$ cat config.mk
export PLATFORM = asap7
export DESIGN_NAME = nco_quarter_lut
export DESIGN_NICKNAME = d
export VERILOG_FILES = /design/src/rtl/nco_pkg.sv /design/src/rtl/nco_qrom.sv /design/src/rtl/nco_quarter_lut.sv
export SDC_FILE = /design/constraint.sdc
export NUM_CORES = 1
export LEC_CHECK = 0
export ABC_AREA = 1
export BUFFER_PORTS_ARGS = -buffer_cell BUFx3_ASAP7_75t_R
export CORE_ASPECT_RATIO = 0.8
export CORE_MARGIN = 1.2
export CORE_UTILIZATION = 35
export CORNER = WC
export CTS_CLUSTER_SIZE = 10
export DETAILED_ROUTE_END_ITERATION = 7
export GPL_TIMING_DRIVEN = 1
export SYNTH_ARGS = -nofsm -noshare
export SYNTH_HDL_FRONTEND = slang
export SYNTH_SLANG_ARGS = --single-unit
export TNS_END_PERCENT = 5
$ cat constraint.sdc
# times in ps, capacitances in fF
create_clock -name clk -period 470 [get_ports clk]
set_input_delay 70.5 -clock clk [delete_from_list [all_inputs] [get_ports clk]]
set_output_delay 70.5 -clock clk [all_outputs]
set_load 5 [all_outputs]
$ cat src/rtl/nco_pkg.sv
// Shared definitions for the quarter-wave NCO.
//   - Default widths for the phase path, LUT address and output samples.
//   - Quadrant type and the per-quadrant mirror/negate rule.
//   - Constant function that computes one quarter-wave table entry.
//     It uses integer fixed-point arithmetic and runs at elaboration.
package nco_pkg;

  localparam int PHASE_W    = 32;
  localparam int LUT_ADDR_W = 8;
  localparam int SAMPLE_W   = 12;

  typedef logic [1:0] quad_t;

  // Folding rule for one quadrant:
  //   mirror - read the table backwards (~idx).
  //   negate - the sample is the negated magnitude.
  typedef struct packed {
    logic negate;
    logic mirror;
  } qtr_rule_t;

  localparam qtr_rule_t QTR_SIN_Q0 = '{negate: 1'b0, mirror: 1'b0};
  localparam qtr_rule_t QTR_SIN_Q1 = '{negate: 1'b0, mirror: 1'b1};
  localparam qtr_rule_t QTR_SIN_Q2 = '{negate: 1'b1, mirror: 1'b0};
  localparam qtr_rule_t QTR_SIN_Q3 = '{negate: 1'b1, mirror: 1'b1};

  function automatic qtr_rule_t qtr_rule(input quad_t q);
    case (q)
      2'd0:    return QTR_SIN_Q0;
      2'd1:    return QTR_SIN_Q1;
      2'd2:    return QTR_SIN_Q2;
      default: return QTR_SIN_Q3;
    endcase
  endfunction

  // pi scaled by 2^30, rounded.
  localparam longint PI_Q30 = 64'sd3373259426;

  // Computes round((2^mag_w - 1) * sin(pi*(2*idx+1) / 2^(addr_w+2))).
  // The angle is always in [0, pi/2). The Taylor series is evaluated in
  // Q30 fixed point. Twelve terms leave an error far below one LSB.
  function automatic int qsin_mag(input int addr_w, input int mag_w, input int idx);
    longint x;
    longint x2;
    longint term;
    longint sum;
    longint amp;
    x    = (PI_Q30 * longint'(2 * idx + 1)) >>> (addr_w + 2);
    x2   = (x * x) >>> 30;
    term = x;
    sum  = x;
    for (int k = 1; k <= 12; k++) begin
      term = -((term * x2) >>> 30) / longint'((2 * k) * (2 * k + 1));
      sum  = sum + term;
    end
    amp = (longint'(1) <<< mag_w) - 1;
    return int'((amp * sum + (longint'(1) <<< 29)) >>> 30);
  endfunction

endpackage

$ cat src/rtl/nco_qrom.sv
// Synchronous quarter-wave sine ROM holding unsigned magnitudes.
// There are 2^ADDR_WIDTH entries.
// Entry i is round((2^MAG_WIDTH-1) * sin(2*pi*(i+0.5)/2^(ADDR_WIDTH+2))).
// The half-sample offset makes the mirrored read (~idx) exact.
//
// The table is computed from that closed form at elaboration, so the build
// never depends on an external image. INIT_FILE names the equivalent hex
// image kept alongside for downstream tools, and it must not be empty.
//
// Ports:
//   clk, rst_n      - clock and synchronous active-low reset (clears read data)
//   addr_a / data_a - read port A, one cycle latency
//   addr_b / data_b - read port B, present only with NCO_QLUT_COS_EN defined
module nco_qrom
  import nco_pkg::*;
#(
  parameter int    ADDR_WIDTH = LUT_ADDR_W,
  parameter int    MAG_WIDTH  = SAMPLE_W - 1,
  parameter string INIT_FILE  = "qsine256.hex"
) (
  input  logic                  clk,
  input  logic                  rst_n,
  input  logic [ADDR_WIDTH-1:0] addr_a,
  output logic [MAG_WIDTH-1:0]  data_a
`ifdef NCO_QLUT_COS_EN
  ,
  input  logic [ADDR_WIDTH-1:0] addr_b,
  output logic [MAG_WIDTH-1:0]  data_b
`endif
);

  localparam int DEPTH = 1 << ADDR_WIDTH;

  logic [MAG_WIDTH-1:0] rom [DEPTH];

  for (genvar g = 0; g < DEPTH; g++) begin : g_rom
    localparam int MAG = qsin_mag(ADDR_WIDTH, MAG_WIDTH, g);
    assign rom[g] = MAG_WIDTH'(MAG);
  end

  if (INIT_FILE == "") begin : g_init_chk
    $error("nco_qrom: INIT_FILE must name the quarter-wave table image");
  end

  always_ff @(posedge clk) begin
    if (!rst_n) data_a <= '0;
    else        data_a <= rom[addr_a];
  end

`ifdef NCO_QLUT_COS_EN
  always_ff @(posedge clk) begin
    if (!rst_n) data_b <= '0;
    else        data_b <= rom[addr_b];
  end
`endif

endmodule

$ cat src/rtl/nco_quarter_lut.sv
// Numerically controlled oscillator with a quarter-wave sine LUT.
// Quadrant folding lets a 2^ADDR_WIDTH-entry table resolve a full
// 2^(ADDR_WIDTH+2)-point period.
//
// Pipeline (free-running, no stall; the valid bit travels with the sample):
//   acc : phase accumulator, advanced by fcw_reg when en=1
//         (sync_clr has priority)
//   S1  : p1 = acc + phase_off, v1 = en
//   S2  : quadrant fold to a ROM address; registered ROM read
//   S3  : apply sign, update outputs only when the sample is valid
// The acc value present after edge t reaches sin_out at edge t+3.
//
// Optional feature: macro NCO_QLUT_COS_EN adds the cosine path.
// Without it, cos_out is tied to 0.
//
// Ports:
//   clk, rst_n  - clock, synchronous active-low reset
//   en          - advance accumulator and tag the sample valid
//   sync_clr    - zero the accumulator
//   fcw         - frequency control word
//   fcw_load    - latch fcw
//   phase_off   - phase offset, sampled every cycle
//   out_valid   - sin_out/cos_out carry a new sample
//   sin_out     - signed sine sample
//   cos_out     - signed cosine sample
module nco_quarter_lut
  import nco_pkg::*;
#(
  parameter int    PHASE_WIDTH = PHASE_W,
  parameter int    ADDR_WIDTH  = LUT_ADDR_W,
  parameter int    DATA_WIDTH  = SAMPLE_W,
  parameter string INIT_FILE   = "qsine256.hex"
) (
  input  logic                         clk,
  input  logic                         rst_n,
  input  logic                         en,
  input  logic                         sync_clr,
  input  logic [PHASE_WIDTH-1:0]       fcw,
  input  logic                         fcw_load,
  input  logic [PHASE_WIDTH-1:0]       phase_off,
  output logic                         out_valid,
  output logic signed [DATA_WIDTH-1:0] sin_out,
  output logic signed [DATA_WIDTH-1:0] cos_out
);

  localparam int MAG_W = DATA_WIDTH - 1;

  logic [PHASE_WIDTH-1:0] fcw_reg;
  logic [PHASE_WIDTH-1:0] acc;
  logic [PHASE_WIDTH-1:0] p1;
  logic                   v1;
  logic                   v2;
  logic                   sin_neg2;

  quad_t                  sin_q;
  qtr_rule_t              sin_rule;
  logic [ADDR_WIDTH-1:0]  idx;
  logic [ADDR_WIDTH-1:0]  sin_addr;
  logic [MAG_W-1:0]       sin_mag;
  logic [DATA_WIDTH-1:0]  sin_ext;

  // Phase bits below the table index are truncated, with no rounding.
  logic unused_phase_lsbs;
  assign unused_phase_lsbs = ^p1[PHASE_WIDTH-ADDR_WIDTH-3:0];

  assign sin_q    = p1[PHASE_WIDTH-1 -: 2];
  assign idx      = p1[PHASE_WIDTH-3 -: ADDR_WIDTH];
  assign sin_rule = qtr_rule(sin_q);
  assign sin_addr = sin_rule.mirror ? ~idx : idx;
  assign sin_ext  = {1'b0, sin_mag};

  always_ff @(posedge clk) begin
    if (!rst_n) begin
      fcw_reg   <= '0;
      acc       <= '0;
      p1        <= '0;
      v1        <= 1'b0;
      v2        <= 1'b0;
      sin_neg2  <= 1'b0;
      out_valid <= 1'b0;
      sin_out   <= '0;
    end else begin
      // A same-edge increment still uses the old fcw_reg.
      if (fcw_load) fcw_reg <= fcw;
      if (sync_clr)  acc <= '0;
      else if (en)   acc <= acc + fcw_reg;
      p1        <= acc + phase_off;
      v1        <= en;
      v2        <= v1;
      sin_neg2  <= sin_rule.negate;
      out_valid <= v2;
      // The magnitude is at most 2^MAG_W-1, so negation cannot overflow.
      if (v2) sin_out <= sin_neg2 ? -sin_ext : sin_ext;
    end
  end

`ifdef NCO_QLUT_COS_EN
  // Cosine is sine one quadrant ahead.
  quad_t                 cos_q;
  qtr_rule_t             cos_rule;
  logic [ADDR_WIDTH-1:0] cos_addr;
  logic [MAG_W-1:0]      cos_mag;
  logic [DATA_WIDTH-1:0] cos_ext;
  logic                  cos_neg2;

  assign cos_q    = sin_q + 2'd1;
  assign cos_rule = qtr_rule(cos_q);
  assign cos_addr = cos_rule.mirror ? ~idx : idx;
  assign cos_ext  = {1'b0, cos_mag};

  always_ff @(posedge clk) begin
    if (!rst_n) begin
      cos_neg2 <= 1'b0;
      cos_out  <= '0;
    end else begin
      cos_neg2 <= cos_rule.negate;
      if (v2) cos_out <= cos_neg2 ? -cos_ext : cos_ext;
    end
  end

  nco_qrom #(
    .ADDR_WIDTH (ADDR_WIDTH),
    .MAG_WIDTH  (MAG_W),
    .INIT_FILE  (INIT_FILE)
  ) u_qrom (
    .clk    (clk),
    .rst_n  (rst_n),
    .addr_a (sin_addr),
    .data_a (sin_mag),
    .addr_b (cos_addr),
    .data_b (cos_mag)
  );
`else
  assign cos_out = '0;

  nco_qrom #(
    .ADDR_WIDTH (ADDR_WIDTH),
    .MAG_WIDTH  (MAG_W),
    .INIT_FILE  (INIT_FILE)
  ) u_qrom (
    .clk    (clk),
    .rst_n  (rst_n),
    .addr_a (sin_addr),
    .data_a (sin_mag)
  );
`endif

endmodule

$ cat asap7_excerpts/config.mk
# Some lines of asap7/config.mk
# The design's config.mk overrides what is set with ?=.
export DONT_USE_CELLS          = *x1p*_ASAP7* *xp*_ASAP7*
export DONT_USE_CELLS          += SDF* ICG*
export MIN_ROUTING_LAYER       ?= M2
export MIN_CLK_ROUTING_LAYER   ?= M4
export MAX_ROUTING_LAYER       ?= M7
$ cat asap7_excerpts/tech.lef
# Some lines of asap7/lef/asap7_tech_1x_201209.lef
LAYER M1
  TYPE ROUTING ;
  DIRECTION VERTICAL ;
  PITCH 0.036 ;
  WIDTH 0.018 ;
END M1
LAYER M2
  TYPE ROUTING ;
  DIRECTION HORIZONTAL ;
  WIDTH 0.018 ;
  PITCH 0.045 0.036 ;
END M2
LAYER M3
  TYPE ROUTING ;
  DIRECTION VERTICAL ;
  PITCH 0.036 ;
  WIDTH 0.018 ;
END M3
LAYER M4
  TYPE ROUTING ;
  DIRECTION HORIZONTAL ;
  PITCH 0.048 ;
  WIDTH 0.024 ;
END M4
LAYER M5
  TYPE ROUTING ;
  DIRECTION VERTICAL ;
  PITCH 0.048 ;
  WIDTH 0.024 ;
END M5
LAYER M6
  TYPE ROUTING ;
  DIRECTION HORIZONTAL ;
  PITCH 0.064 ;
  WIDTH 0.032 ;
END M6
LAYER M7
  TYPE ROUTING ;
  DIRECTION VERTICAL ;
  PITCH 0.064 ;
  WIDTH 0.032 ;
  TYPE ROUTING ;
  DIRECTION VERTICAL ;
END M7
# Some lines of asap7/lef/asap7sc7p5t_28_R_1x_220121a.lef
SITE asap7sc7p5t
  CLASS CORE ;
  SIZE 0.054 BY 0.270 ;
END asap7sc7p5t
$ cat asap7_excerpts/setRC.tcl
# Some lines of asap7/setRC.tcl
# kohm/um and fF/um, for estimates until the routed wires are extracted.
set_layer_rc -layer M2 -resistance 4.62311E-02 -capacitance 1.84542E-01
set_layer_rc -layer M3 -resistance 3.63251E-02 -capacitance 1.53955E-01
set_layer_rc -layer M4 -resistance 2.03083E-02 -capacitance 1.89434E-01
set_layer_rc -layer M5 -resistance 1.93005E-02 -capacitance 1.71593E-01
set_layer_rc -layer M6 -resistance 1.18619E-02 -capacitance 1.76146E-01
set_layer_rc -layer M7 -resistance 1.25311E-02 -capacitance 1.47030E-01
set_wire_rc -signal -resistance 3.23151E-02 -capacitance 1.73323E-01
set_wire_rc -clock -resistance 5.13971E-02 -capacitance 1.44549E-01
$ cat asap7_excerpts/cells.lib
/* Excerpt of the cell library that the flow read, with its values unchanged. It holds, for a
   selection of cell families, the type with the most instances after synthesis (run 1). Some cells
   of the worst setup path after layout (run 1) are included. Delay tables are given for some arcs
   of that path, cut to the rows and columns near its slews and loads. Of an arc's conditions, only
   those that set its delay on the path are kept. All files have the units and conditions of the
   first. Other cells, attributes and tables are omitted. */
/* asap7/lib/NLDM/asap7sc7p5t_AO_RVT_SS_nldm_211120.lib.gz */
library (asap7sc7p5t_AO_RVT_SS_nldm_211120) {
  delay_model : table_lookup;
  capacitive_load_unit (1,ff);
  leakage_power_unit : "1pW";
  time_unit : "1ps";
  voltage_unit : "1V";
  nom_temperature : 100;
  nom_voltage : 0.63;
  operating_conditions (PVT_0P63V_100C) {
    process : 1;
    temperature : 100;
    voltage : 0.63;
  }
  lu_table_template (delay_template_7x7_x1) {
    variable_1 : input_net_transition;
    variable_2 : total_output_net_capacitance;
  }
  cell (AOI21x1_ASAP7_75t_R) {
    area : 0.11664;
    leakage_power () {
      value : 1808.77;
    }
    pin (Y) {
      direction : output;
      function : "(!A1 * !B) + (!A2 * !B)";
      timing () {
        related_pin : "A1";
        timing_sense : negative_unate;
        timing_type : combinational;
        cell_fall (delay_template_7x7_x1) {
          index_1 ("20, 40, 80");
          index_2 ("5.76, 11.52, 23.04");
          values ( \
            "38.274, 63.3401, 113.51", \
            "45.2972, 70.2686, 120.333", \
            "59.0219, 84.4382, 133.883" \
          );
        }
      }
    }
    pin (A1) {
      direction : input;
      capacitance : 1.02945;
    }
    pin (A2) {
      direction : input;
      capacitance : 0.885352;
    }
    pin (B) {
      direction : input;
      capacitance : 1.06635;
    }
  }
}
/* asap7/lib/NLDM/asap7sc7p5t_INVBUF_RVT_SS_nldm_220122.lib.gz */
library (asap7sc7p5t_INVBUF_RVT_SS_nldm_211120) {
  lu_table_template (delay_template_7x7_x1) {
    variable_1 : input_net_transition;
    variable_2 : total_output_net_capacitance;
  }
  cell (BUFx6f_ASAP7_75t_R) {
    area : 0.1458;
    pin (Y) {
      direction : output;
      function : "A";
      timing () {
        related_pin : "A";
        timing_sense : positive_unate;
        timing_type : combinational;
        cell_fall (delay_template_7x7_x1) {
          index_1 ("20, 40, 80");
          index_2 ("5.76, 11.52, 23.04");
          values ( \
            "32.1925, 37.8381, 47.8333", \
            "39.0962, 44.7122, 54.6717", \
            "49.4843, 55.4354, 65.6246" \
          );
        }
      }
    }
    pin (A) {
      direction : input;
      capacitance : 1.11924;
    }
  }
  cell (INVx1_ASAP7_75t_R) {
    area : 0.04374;
    leakage_power () {
      value : 707.158;
    }
    pin (Y) {
      direction : output;
      function : "!A";
    }
    pin (A) {
      direction : input;
      capacitance : 0.578766;
    }
  }
}
/* asap7/lib/NLDM/asap7sc7p5t_OA_RVT_SS_nldm_211120.lib.gz */
library (asap7sc7p5t_OA_RVT_SS_nldm_211120) {
  lu_table_template (delay_template_7x7_x1) {
    variable_1 : input_net_transition;
    variable_2 : total_output_net_capacitance;
  }
  cell (OAI21x1_ASAP7_75t_R) {
    area : 0.11664;
    pin (Y) {
      direction : output;
      function : "(!A1 * !A2) + (!B)";
      timing () {
        related_pin : "A2";
        timing_sense : negative_unate;
        timing_type : combinational;
        cell_rise (delay_template_7x7_x1) {
          index_1 ("20, 40, 80");
          index_2 ("0.72, 1.44");
          values ( \
            "18.913, 23.5581", \
            "23.016, 28.2691", \
            "28.5238, 35.1494" \
          );
        }
      }
    }
    pin (A1) {
      direction : input;
      capacitance : 1.02824;
    }
    pin (A2) {
      direction : input;
      capacitance : 0.874367;
    }
    pin (B) {
      direction : input;
      capacitance : 1.16756;
    }
  }
}
/* asap7/lib/NLDM/asap7sc7p5t_SEQ_RVT_SS_nldm_220123.lib */
library (asap7sc7p5t_SEQ_RVT_SS_nldm_220123) {
  lu_table_template (delay_template_7x7) {
    variable_1 : input_net_transition;
    variable_2 : total_output_net_capacitance;
  }
  cell (DFFHQNx1_ASAP7_75t_R) {
    area : 0.2916;
    pin (QN) {
      direction : output;
      function : "IQN";
      timing () {
        related_pin : "CLK";
        timing_sense : non_unate;
        timing_type : rising_edge;
        cell_fall (delay_template_7x7) {
          index_1 ("20, 40");
          index_2 ("0.72, 1.44");
          values ( \
            "74.375, 82.6789", \
            "81.2066, 89.5065" \
          );
        }
      }
    }
    pin (CLK) {
      direction : input;
      capacitance : 0.446638;
    }
    pin (D) {
      direction : input;
      capacitance : 0.524726;
    }
    ff (IQN,IQNN) {
      clocked_on : "CLK";
      next_state : "!D";
    }
  }
}
/* asap7/lib/NLDM/asap7sc7p5t_SIMPLE_RVT_SS_nldm_211120.lib.gz */
library (asap7sc7p5t_SIMPLE_RVT_SS_nldm_211120) {
  lu_table_template (delay_template_7x7_x1) {
    variable_1 : input_net_transition;
    variable_2 : total_output_net_capacitance;
  }
  cell (NAND2x1_ASAP7_75t_R) {
    area : 0.08748;
    leakage_power () {
      value : 1019.9;
    }
    pin (Y) {
      direction : output;
      function : "(!A) + (!B)";
      timing () {
        related_pin : "B";
        timing_sense : negative_unate;
        timing_type : combinational;
        cell_fall (delay_template_7x7_x1) {
          index_1 ("20, 40");
          index_2 ("0.72, 1.44");
          values ( \
            "13.6523, 17.3212", \
            "17.6222, 22.6604" \
          );
        }
      }
    }
    pin (A) {
      direction : input;
      capacitance : 0.924899;
    }
    pin (B) {
      direction : input;
      capacitance : 0.924444;
    }
  }
  cell (NOR2x1_ASAP7_75t_R) {
    area : 0.08748;
    leakage_power () {
      value : 1352.53;
    }
    pin (Y) {
      direction : output;
      function : "(!A * !B)";
      timing () {
        related_pin : "B";
        timing_sense : negative_unate;
        timing_type : combinational;
        cell_fall (delay_template_7x7_x1) {
          index_1 ("20, 40, 80");
          index_2 ("0.72, 1.44, 2.88");
          values ( \
            "15.4593, 19.281, 26.4083", \
            "20.5977, 25.8017, 33.9297", \
            "27.8939, 35.2207, 46.3748" \
          );
        }
      }
    }
    pin (A) {
      direction : input;
      capacitance : 0.940205;
    }
    pin (B) {
      direction : input;
      capacitance : 0.955654;
    }
  }
  cell (XOR2x2_ASAP7_75t_R) {
    area : 0.16038;
    pin (Y) {
      direction : output;
      function : "(A * !B) + (!A * B)";
      timing () {
        related_pin : "B";
        timing_sense : negative_unate;
        timing_type : combinational;
        when : "A";
        cell_rise (delay_template_7x7_x1) {
          index_1 ("20, 40, 80");
          index_2 ("2.88, 5.76, 11.52, 23.04");
          values ( \
            "59.2748, 69.5745, 88.6406, 125.774", \
            "65.8999, 76.2168, 95.2754, 132.416", \
            "75.7896, 86.1243, 105.15, 142.285" \
          );
        }
      }
    }
    pin (A) {
      direction : input;
      capacitance : 0.847255;
    }
    pin (B) {
      direction : input;
      capacitance : 0.901156;
    }
  }
}
Cells and area after synthesis (run 1), for the excerpt's cell types
Instances and area
  INVx1: number 247, area 10.804 um^2
  AOI21x1: number 229, area 26.711 um^2
  NOR2x1: number 197, area 17.234 um^2
  NAND2x1: number 190, area 16.621 um^2
  OAI21x1: number 166, area 19.362 um^2
  DFFHQNx1: number 101, area 29.452 um^2
  XOR2x2: number 40, area 6.415 um^2
  BUFx6f: number 3, area 0.437 um^2
  types not in the excerpt (26): number 521, area 55.331 um^2
  total: number 1694, area 182.367 um^2

Slew, load and delay along the final worst setup path (run 1)
Extracted parasitics: loads include the wires, and delays are computed at the effective capacitance, not at the whole load.
Start of the path
  kind: register to register
  clock arrival at the launching flip-flop: 85.1 ps
Arcs
  DFFHQNx1: arc CLK to QN, edge in and out rise to fall, wire delay to the input 0.0 ps, input slew 31.9 ps, load capacitance 1.14 fF, cell delay 83.2 ps, output arrival 168.3 ps
  BUFx6f: arc A to Y, edge in and out fall to fall, wire delay to the input 0.0 ps, input slew 35.7 ps, load capacitance 10.96 fF, cell delay 42.2 ps, output arrival 210.6 ps
  XOR2x2: arc B to Y, edge in and out fall to rise, wire delay to the input 0.8 ps, input slew 27.2 ps, load capacitance 6.79 fF, cell delay 75.1 ps, output arrival 286.5 ps
  BUFx4f: arc A to Y, edge in and out rise to rise, wire delay to the input 0.6 ps, input slew 58.6 ps, load capacitance 7.04 fF, cell delay 47.0 ps, output arrival 334.2 ps
  AOI21x1: arc A1 to Y, edge in and out rise to fall, wire delay to the input 1.0 ps, input slew 32.7 ps, load capacitance 6.40 fF, cell delay 44.9 ps, output arrival 380.0 ps
  BUFx2: arc A to Y, edge in and out fall to fall, wire delay to the input 1.1 ps, input slew 70.9 ps, load capacitance 0.99 fF, cell delay 47.0 ps, output arrival 428.2 ps
  AOI21x1: arc A2 to Y, edge in and out fall to rise, wire delay to the input 0.1 ps, input slew 14.9 ps, load capacitance 1.04 fF, cell delay 19.6 ps, output arrival 447.8 ps
  OAI21x1: arc A2 to Y, edge in and out rise to fall, wire delay to the input 0.1 ps, input slew 29.3 ps, load capacitance 1.06 fF, cell delay 18.4 ps, output arrival 466.3 ps
  NAND2x1: arc B to Y, edge in and out fall to rise, wire delay to the input 0.1 ps, input slew 25.7 ps, load capacitance 1.04 fF, cell delay 21.4 ps, output arrival 487.8 ps
  NOR2x1: arc B to Y, edge in and out rise to fall, wire delay to the input 0.1 ps, input slew 35.6 ps, load capacitance 1.65 fF, cell delay 25.4 ps, output arrival 513.3 ps
  OAI21x1: arc A2 to Y, edge in and out fall to rise, wire delay to the input 0.3 ps, input slew 26.8 ps, load capacitance 1.10 fF, cell delay 22.8 ps, output arrival 536.4 ps
  NAND2x1: arc B to Y, edge in and out rise to fall, wire delay to the input 0.1 ps, input slew 29.1 ps, load capacitance 0.95 fF, cell delay 16.8 ps, output arrival 553.3 ps
  AOI21x1: arc A2 to Y, edge in and out fall to rise, wire delay to the input 0.1 ps, input slew 18.0 ps, load capacitance 0.65 fF, cell delay 17.8 ps, output arrival 571.2 ps
End of the path
  arrival: 571.3 ps
  data required time: 531.5 ps
  setup slack: -39.8 ps

==> reports/metrics.csv, run 1 <==
stage;metric;value;unit
timing;Final Hold Slack;13.68;ps
route;WL M2;2083;um
route;detailed-route wire length;4908;um
worst_setup_path;critical-path cell list;BUFx6f, XOR2x2, BUFx4f, AOI21x1, BUFx2, AOI21x1, OAI21x1, NAND2x1, NOR2x1, OAI21x1, NAND2x1, AOI21x1;
route;M4 WL;576;um
synth;main flop type after synthesis;DFFHQNx1;
worst_setup_path;FF-to-FF Start;p1[30];
placement;final estimated routing congestion in global placement;0.6242;
route;drt via density;7.095;
worst_setup_path;Top cell by count, worst path;AOI21x1;
worst_hold_path;Hold Path Origin;fcw[0];
synth;Yosys top cell by area;DFFHQNx1;
worst_setup_path;Worst setup SP type;flop;
synth;Synth top area share;0.1615;
synth;Cell Area, Synth;182.4;um2
grt;vias in the first global route;13660;
final_layout;commonest non-fill, non-tap cell in the layout;INVx1;
synth;cell count after synthesis;1694;
route;Final ANT Viol Nets;0;
clock_tree;hold_buf cts;0;
clock_tree;Worst-Skew Late Latency;87;ps
route;DR WL/cell;2.284;um
synth;top cells by area, synth;DFFHQNx1 (16%), AOI21x1 (15%), OAI21x1 (11%);
grt;GRT Overall Usage;0.09234;
timing;Hold Fails Final Rpt;0;
placement;Inst Count DP;2116;
final_layout;n_diodes;0;
final_layout;fin cells;2149;
worst_setup_path;launch point of the worst path;p1[30];
worst_setup_path;Worst Path Buf+Inv;3;
route;Iter 0 DRT Violations;152;
final_layout;Fill cells;2605;
placement;pre-CTS setup slack;-38.10;ps
synth;Synth Register Bits;101;
timing;fmax;1962;MHz
synth;synth unique cells;34;
power;worst ir drop on vdd;2.139;mV
final_layout;final core occ;0.4136;
timing;fin crit period;509.8;ps
floorplan;Die Span X;27.92;um
timing;Final Max Slew Viols;0;
placement;HPWL after detailed placement;4174;um
worst_setup_path;critical path's top delay family;buffers and inverters;
status;failing checks;negative setup slack;
worst_setup_path;Crit Path Category;flop to flop;
final_layout;P&R area growth vs syn;16.81;%
final_layout;share of layout cells above drive strength 1;0.3570;
flow_run;maxcap violations;0;
timing;RSZ-0062 raised after global routing;yes;
synth;Syn. warnings;1;
route;M3 Routed Length;2161;um
grt;largest net degree at the start of global routing;40;
synth;sequential area share after synthesis;0.1615;
timing;fin crit share;1.085;
worst_setup_path;Worst EP arrival;571;ps
status;status;complete, but fails checks;
timing;Rel. slew slack;0.2509;
floorplan;die height;22.82;um
synth;post-synthesis async set-or-reset flop share;0;
power;Power Density;4757;mW/mm2
final_layout;commonest cells after routing, fill and taps aside;INVx1 (239), AOI21x1 (229), NOR2x1 (191);
floorplan;Initial Util;0.3541;
floorplan;die area;637.0;um2
worst_hold_path;Hold WC Path Type;input pin to flop;
floorplan;Ports;94;
clock_tree;H-tree depth;3;
route;via count;15250;
worst_setup_path;Critical-path top delay cell;DFFHQNx1;
worst_setup_path;crit-path max cell delay;83;ps
synth;mean post-synth cell area;0.1077;um2
floorplan;core region area;515.0;um2
timing;Least-Margin Pin Slew;239.7;ps
route;DRC;0;
grt;first-pass GRT wire length;7433;um
grt;global route overflow;0;
timing;setup ws final;-39.79;ps
clock_tree;Clock Path Buffers;2;
timing;clk_skew;8.241;ps
clock_tree;CTS sink cnt;101;
floorplan;Site Rows;75;
final_layout;nets;2026;
clock_tree;TritonCTS buffer count;9;
worst_setup_path;Worst Path Max Fanout;11;
clock_tree;TritonCTS clock tree;done;
placement;port bufs;81;
clock_tree;Clk Tree Root Cell;BUFx8;
timing;Sum Neg Setup Slack;-240.6;ps
worst_setup_path;CP Capture Type;flop;
timing;final setup vio count;12;
route;TritonRoute pass-1 iters;4;
clock_tree;CTS clk-pin slew, worst paths;34;ps
power;leakage;2564;nW
worst_setup_path;Data required, critical path;531;ps
[logic make-up (layout without fill, tap and decap cells)]
group	count (synthesis)	in the layout	share of synthesized area
adder cells (fa/ha/maj)	22	22	0.01623
AND/OR/NAND/NOR	530	530	0.2678
buffers and inverters	332	585	0.09682
other	1	12	0.0002398
XOR/XNOR	100	103	0.08794
flip-flops	101	101	0.1615
AO/OA/AOI/OAI	608	608	0.3694
[path summary, 6_finish.rpt]
path                            to  cells after the start  slack [ps]
setup / recovery  u_qrom.data_a[3]                     12         -40
hold / removal          fcw_reg[0]                      2          14
setup reg to reg  u_qrom.data_a[3]                     12         -40
hold reg to reg                 v2                      1          68
[where the power goes]
| group | switching (mW) | total (mW) | internal, mW |
|---|---|---|---|
| sequential | 0.0169 | 0.240 | 0.223 |
| clock | 0.0843 | 0.152 | 0.0680 |
| combinational | 0.357 | 0.621 | 0.262 |
| total | 0.458 | 1.01 | 0.553 |
[final cells by class]
class,instances,area [um2],area share
clock buffer,11,1.895,0.008898
inverter,248,10.98,0.05154
clock inverter,5,0.9914,0.004654
tap,188,5.482,0.02574
sequential,101,29.47,0.1383
tie,12,0.5249,0.002464
multi-input combinational,1263,136.2,0.6396
timing repair buffer,321,27.44,0.1288
[synth_stat cells, types with 3 or more instances]
library cell	n
AND2x2	72
AND3x1	20
AND4x1	6
AO21x1	70
AOI211x1	3
AOI21x1	229
AOI22x1	4
BUFx2	66
BUFx3	12
BUFx6f	3
DFFHQNx1	101
INVx1	247
MAJx2	21
NAND2x1	190
NAND2x2	6
NAND3x1	19
NOR2x1	197
NOR2x2	5
NOR3x1	5
OA211x2	8
OA21x2	126
OAI21x1	166
OR2x2	5
OR3x1	5
XNOR2x2	60
XOR2x2	40
[routing by layer]
metal | GRT usage | up-vias | share of wire
M7 | 0 | - | 0
M3 | 0.1669 | 904 | 0.44
M2 | 0.2440 | 8294 | 0.42
M6 | 0 | 0 | 0
M4 | 0.02691 | 82 | 0.12
M5 | 0.01351 | 0 | 0.018
M1 | - | 5968 | -
[metrics by stage]
stage	power, mW	area, um2
floorplan	0.7009	182.8
global placement	0.8469	207.6
detailed placement	0.8481	207.6
CTS	1.006	212.3
global route	1.046	213.0
finish	1.013	213.0
[what timing repair did]
item	CTS	global route
pin swaps	11	16
resized for setup	10	14
cloned	3	0
setup buffers	12	2
endpoints found under the setup margin	11	31
(Power assumes the default switching activity.)
==> inputs of run 2 (changes only) <==
- CORE_UTILIZATION: 35 -> 49
- PLACE_DENSITY: default -> 0.78
==> reports/metrics.csv, run 2 (synthesized netlist as in run 1, its figures left out) <==
stage;metric;value;unit
status;status;complete, but fails checks;
status;failing checks;negative setup slack;
timing;setup ws final;-32.67;ps
grt;largest net degree at the start of global routing;40;
timing;Sum Neg Setup Slack;-232.7;ps
route;TritonRoute pass-1 iters;4;
worst_setup_path;Crit Path Category;flop to flop;
final_layout;P&R area growth vs syn;16.20;%
route;Final ANT Viol Nets;0;
placement;HPWL after detailed placement;3938;um
placement;Inst Count DP;2044;
clock_tree;hold_buf cts;0;
final_layout;nets;2025;
route;DR WL/cell;2.221;um
route;M3 Routed Length;2139;um
worst_setup_path;Worst Path Max Fanout;8;
floorplan;Site Rows;63;
clock_tree;TritonCTS buffer count;9;
timing;Least-Margin Pin Slew;260.5;ps
placement;final estimated routing congestion in global placement;0.6771;
placement;area post-placement;205.1;um2
final_layout;fin cells;2086;
final_layout;share of layout cells above drive strength 1;0.3592;
grt;global route overflow;0;
power;worst ir drop on vdd;4.498;mV
final_layout;post-layout instance area;211.9;um2
timing;fin crit share;1.070;
worst_setup_path;Worst setup SP type;flop;
power;leakage;2585;nW
grt;vias in the first global route;14060;
floorplan;Die Span X;23.97;um
clock_tree;Clock Path Buffers;2;
power;Power Density;4850;mW/mm2
clock_tree;CTS clk-pin slew, worst paths;33;ps
route;via count;15310;
timing;clk_skew;6.829;ps
final_layout;n_diodes;0;
timing;Hold Fails Final Rpt;0;
final_layout;commonest non-fill, non-tap cell in the layout;INVx1;
route;DRC;0;
placement;port bufs;81;
clock_tree;TritonCTS clock tree;done;
grt;first-pass GRT wire length;7185;um
timing;final setup vio count;11;
grt;GRT Overall Usage;0.1183;
route;Iter 0 DRT Violations;225;
timing;Final Max Slew Viols;0;
timing;fin crit period;502.7;ps
floorplan;core region area;365.6;um2
route;M4 WL;710;um
route;detailed-route wire length;4633;um
floorplan;Ports;94;
worst_setup_path;Worst EP arrival;562;ps
floorplan;Initial Util;0.4988;
clock_tree;H-tree depth;3;
floorplan;die height;19.65;um
timing;fmax;1989;MHz
timing;Rel. slew slack;0.1859;
worst_setup_path;Data required, critical path;529;ps
worst_hold_path;Hold WC Path Type;input pin to flop;
final_layout;commonest cells after routing, fill and taps aside;INVx1 (240), AOI21x1 (229), NOR2x1 (191);
flow_run;maxcap violations;0;
clock_tree;Worst-Skew Late Latency;87;ps
route;drt via density;7.338;
clock_tree;Clk Tree Root Cell;BUFx8;
worst_setup_path;CP Capture Type;flop;
floorplan;die area;471.1;um2
clock_tree;CTS sink cnt;101;
timing;RSZ-0062 raised after global routing;yes;
route;WL M2;1649;um
-- run 2: cell types whose count changed in the layout (fill, tap and decap cells not counted), moves of 2 or more --
cell,before,now
BUFx2,166,160
NAND2x2,8,13
BUFx6f,29,38
NAND2x1,188,183
XOR2x1,2,0
-- run 2: path summary, 6_finish.rpt --
check	from	end	slack, ps	cells after the start
worst min register to register	v1	v2	72	1
worst max-delay path	p1[30]	u_qrom.data_a[1]	-33	12
worst max register to register	p1[30]	u_qrom.data_a[1]	-33	12
worst min-delay path	fcw[6]	fcw_reg[6]	14	2
-- run 2: area by class of cell --
cell class              count  area, um2
multi-input cells        1261      136.2
repair buffers            322      28.23
clock inverters             4     0.6415
tie cells                  12     0.5249
inverters                 248      10.96
well taps                 126      3.674
flip-flops and latches    101      29.45
fillers                  1819      153.7
clock buffers              12      2.245
-- run 2: routing by layer --
metal | up-vias | part of all wire | track usage
M1 | 5968 | - | -
M2 | 8114 | 0.36 | 0.2790
M3 | 1117 | 0.46 | 0.2278
M4 | 104 | 0.15 | 0.04597
M5 | 4 | 0.028 | 0.02348
M6 | 0 | 0.00022 | 0
M7 | - | 0 | 0
-- run 2: critical path, stage by stage, from the launching register on --
cell and delay, ps:
DFFHQNx1 83, BUFx6f 39, BUFx12f 31, XOR2x2 67
BUFx6f 40, AOI21x1 42, OAI21x1 39, BUFx3 38
OAI21x1 14, AOI21x1 21, NOR2x1 20, OAI21x1 18
AOI21x1 20
-- run 2: metrics by stage --
step / hold slack (ps) / utilization / total power, mW / worst slack (ps)
after floorplan: 71.70 / - / 0.7009 / -42.49
after global placement: 72.07 / 0.5609 / 0.8369 / -52.30
after detailed placement: 72.15 / 0.5609 / 0.8428 / -52.53
after CTS: 13.50 / 0.5763 / 1.012 / -29.85
after global routing: 9.262 / 0.5796 / 1.058 / -45.57
final: 14.16 / 0.5796 / 1.028 / -32.67
-- run 2: repair_timing --
action                                  CTS  global route
endpoints found under the setup margin   13            27
cloned                                    1             0
setup buffers                            18             7
pin swaps                                17            26
gates resized for setup                  22            17
-- run 2: power by group --
part           switching (mW)  leakage [nW]  internal [mW]
Clock                  0.0792          50.7         0.0785
Combinational           0.359          2260          0.270
Sequential             0.0161           279          0.223
Total                   0.454          2580          0.571
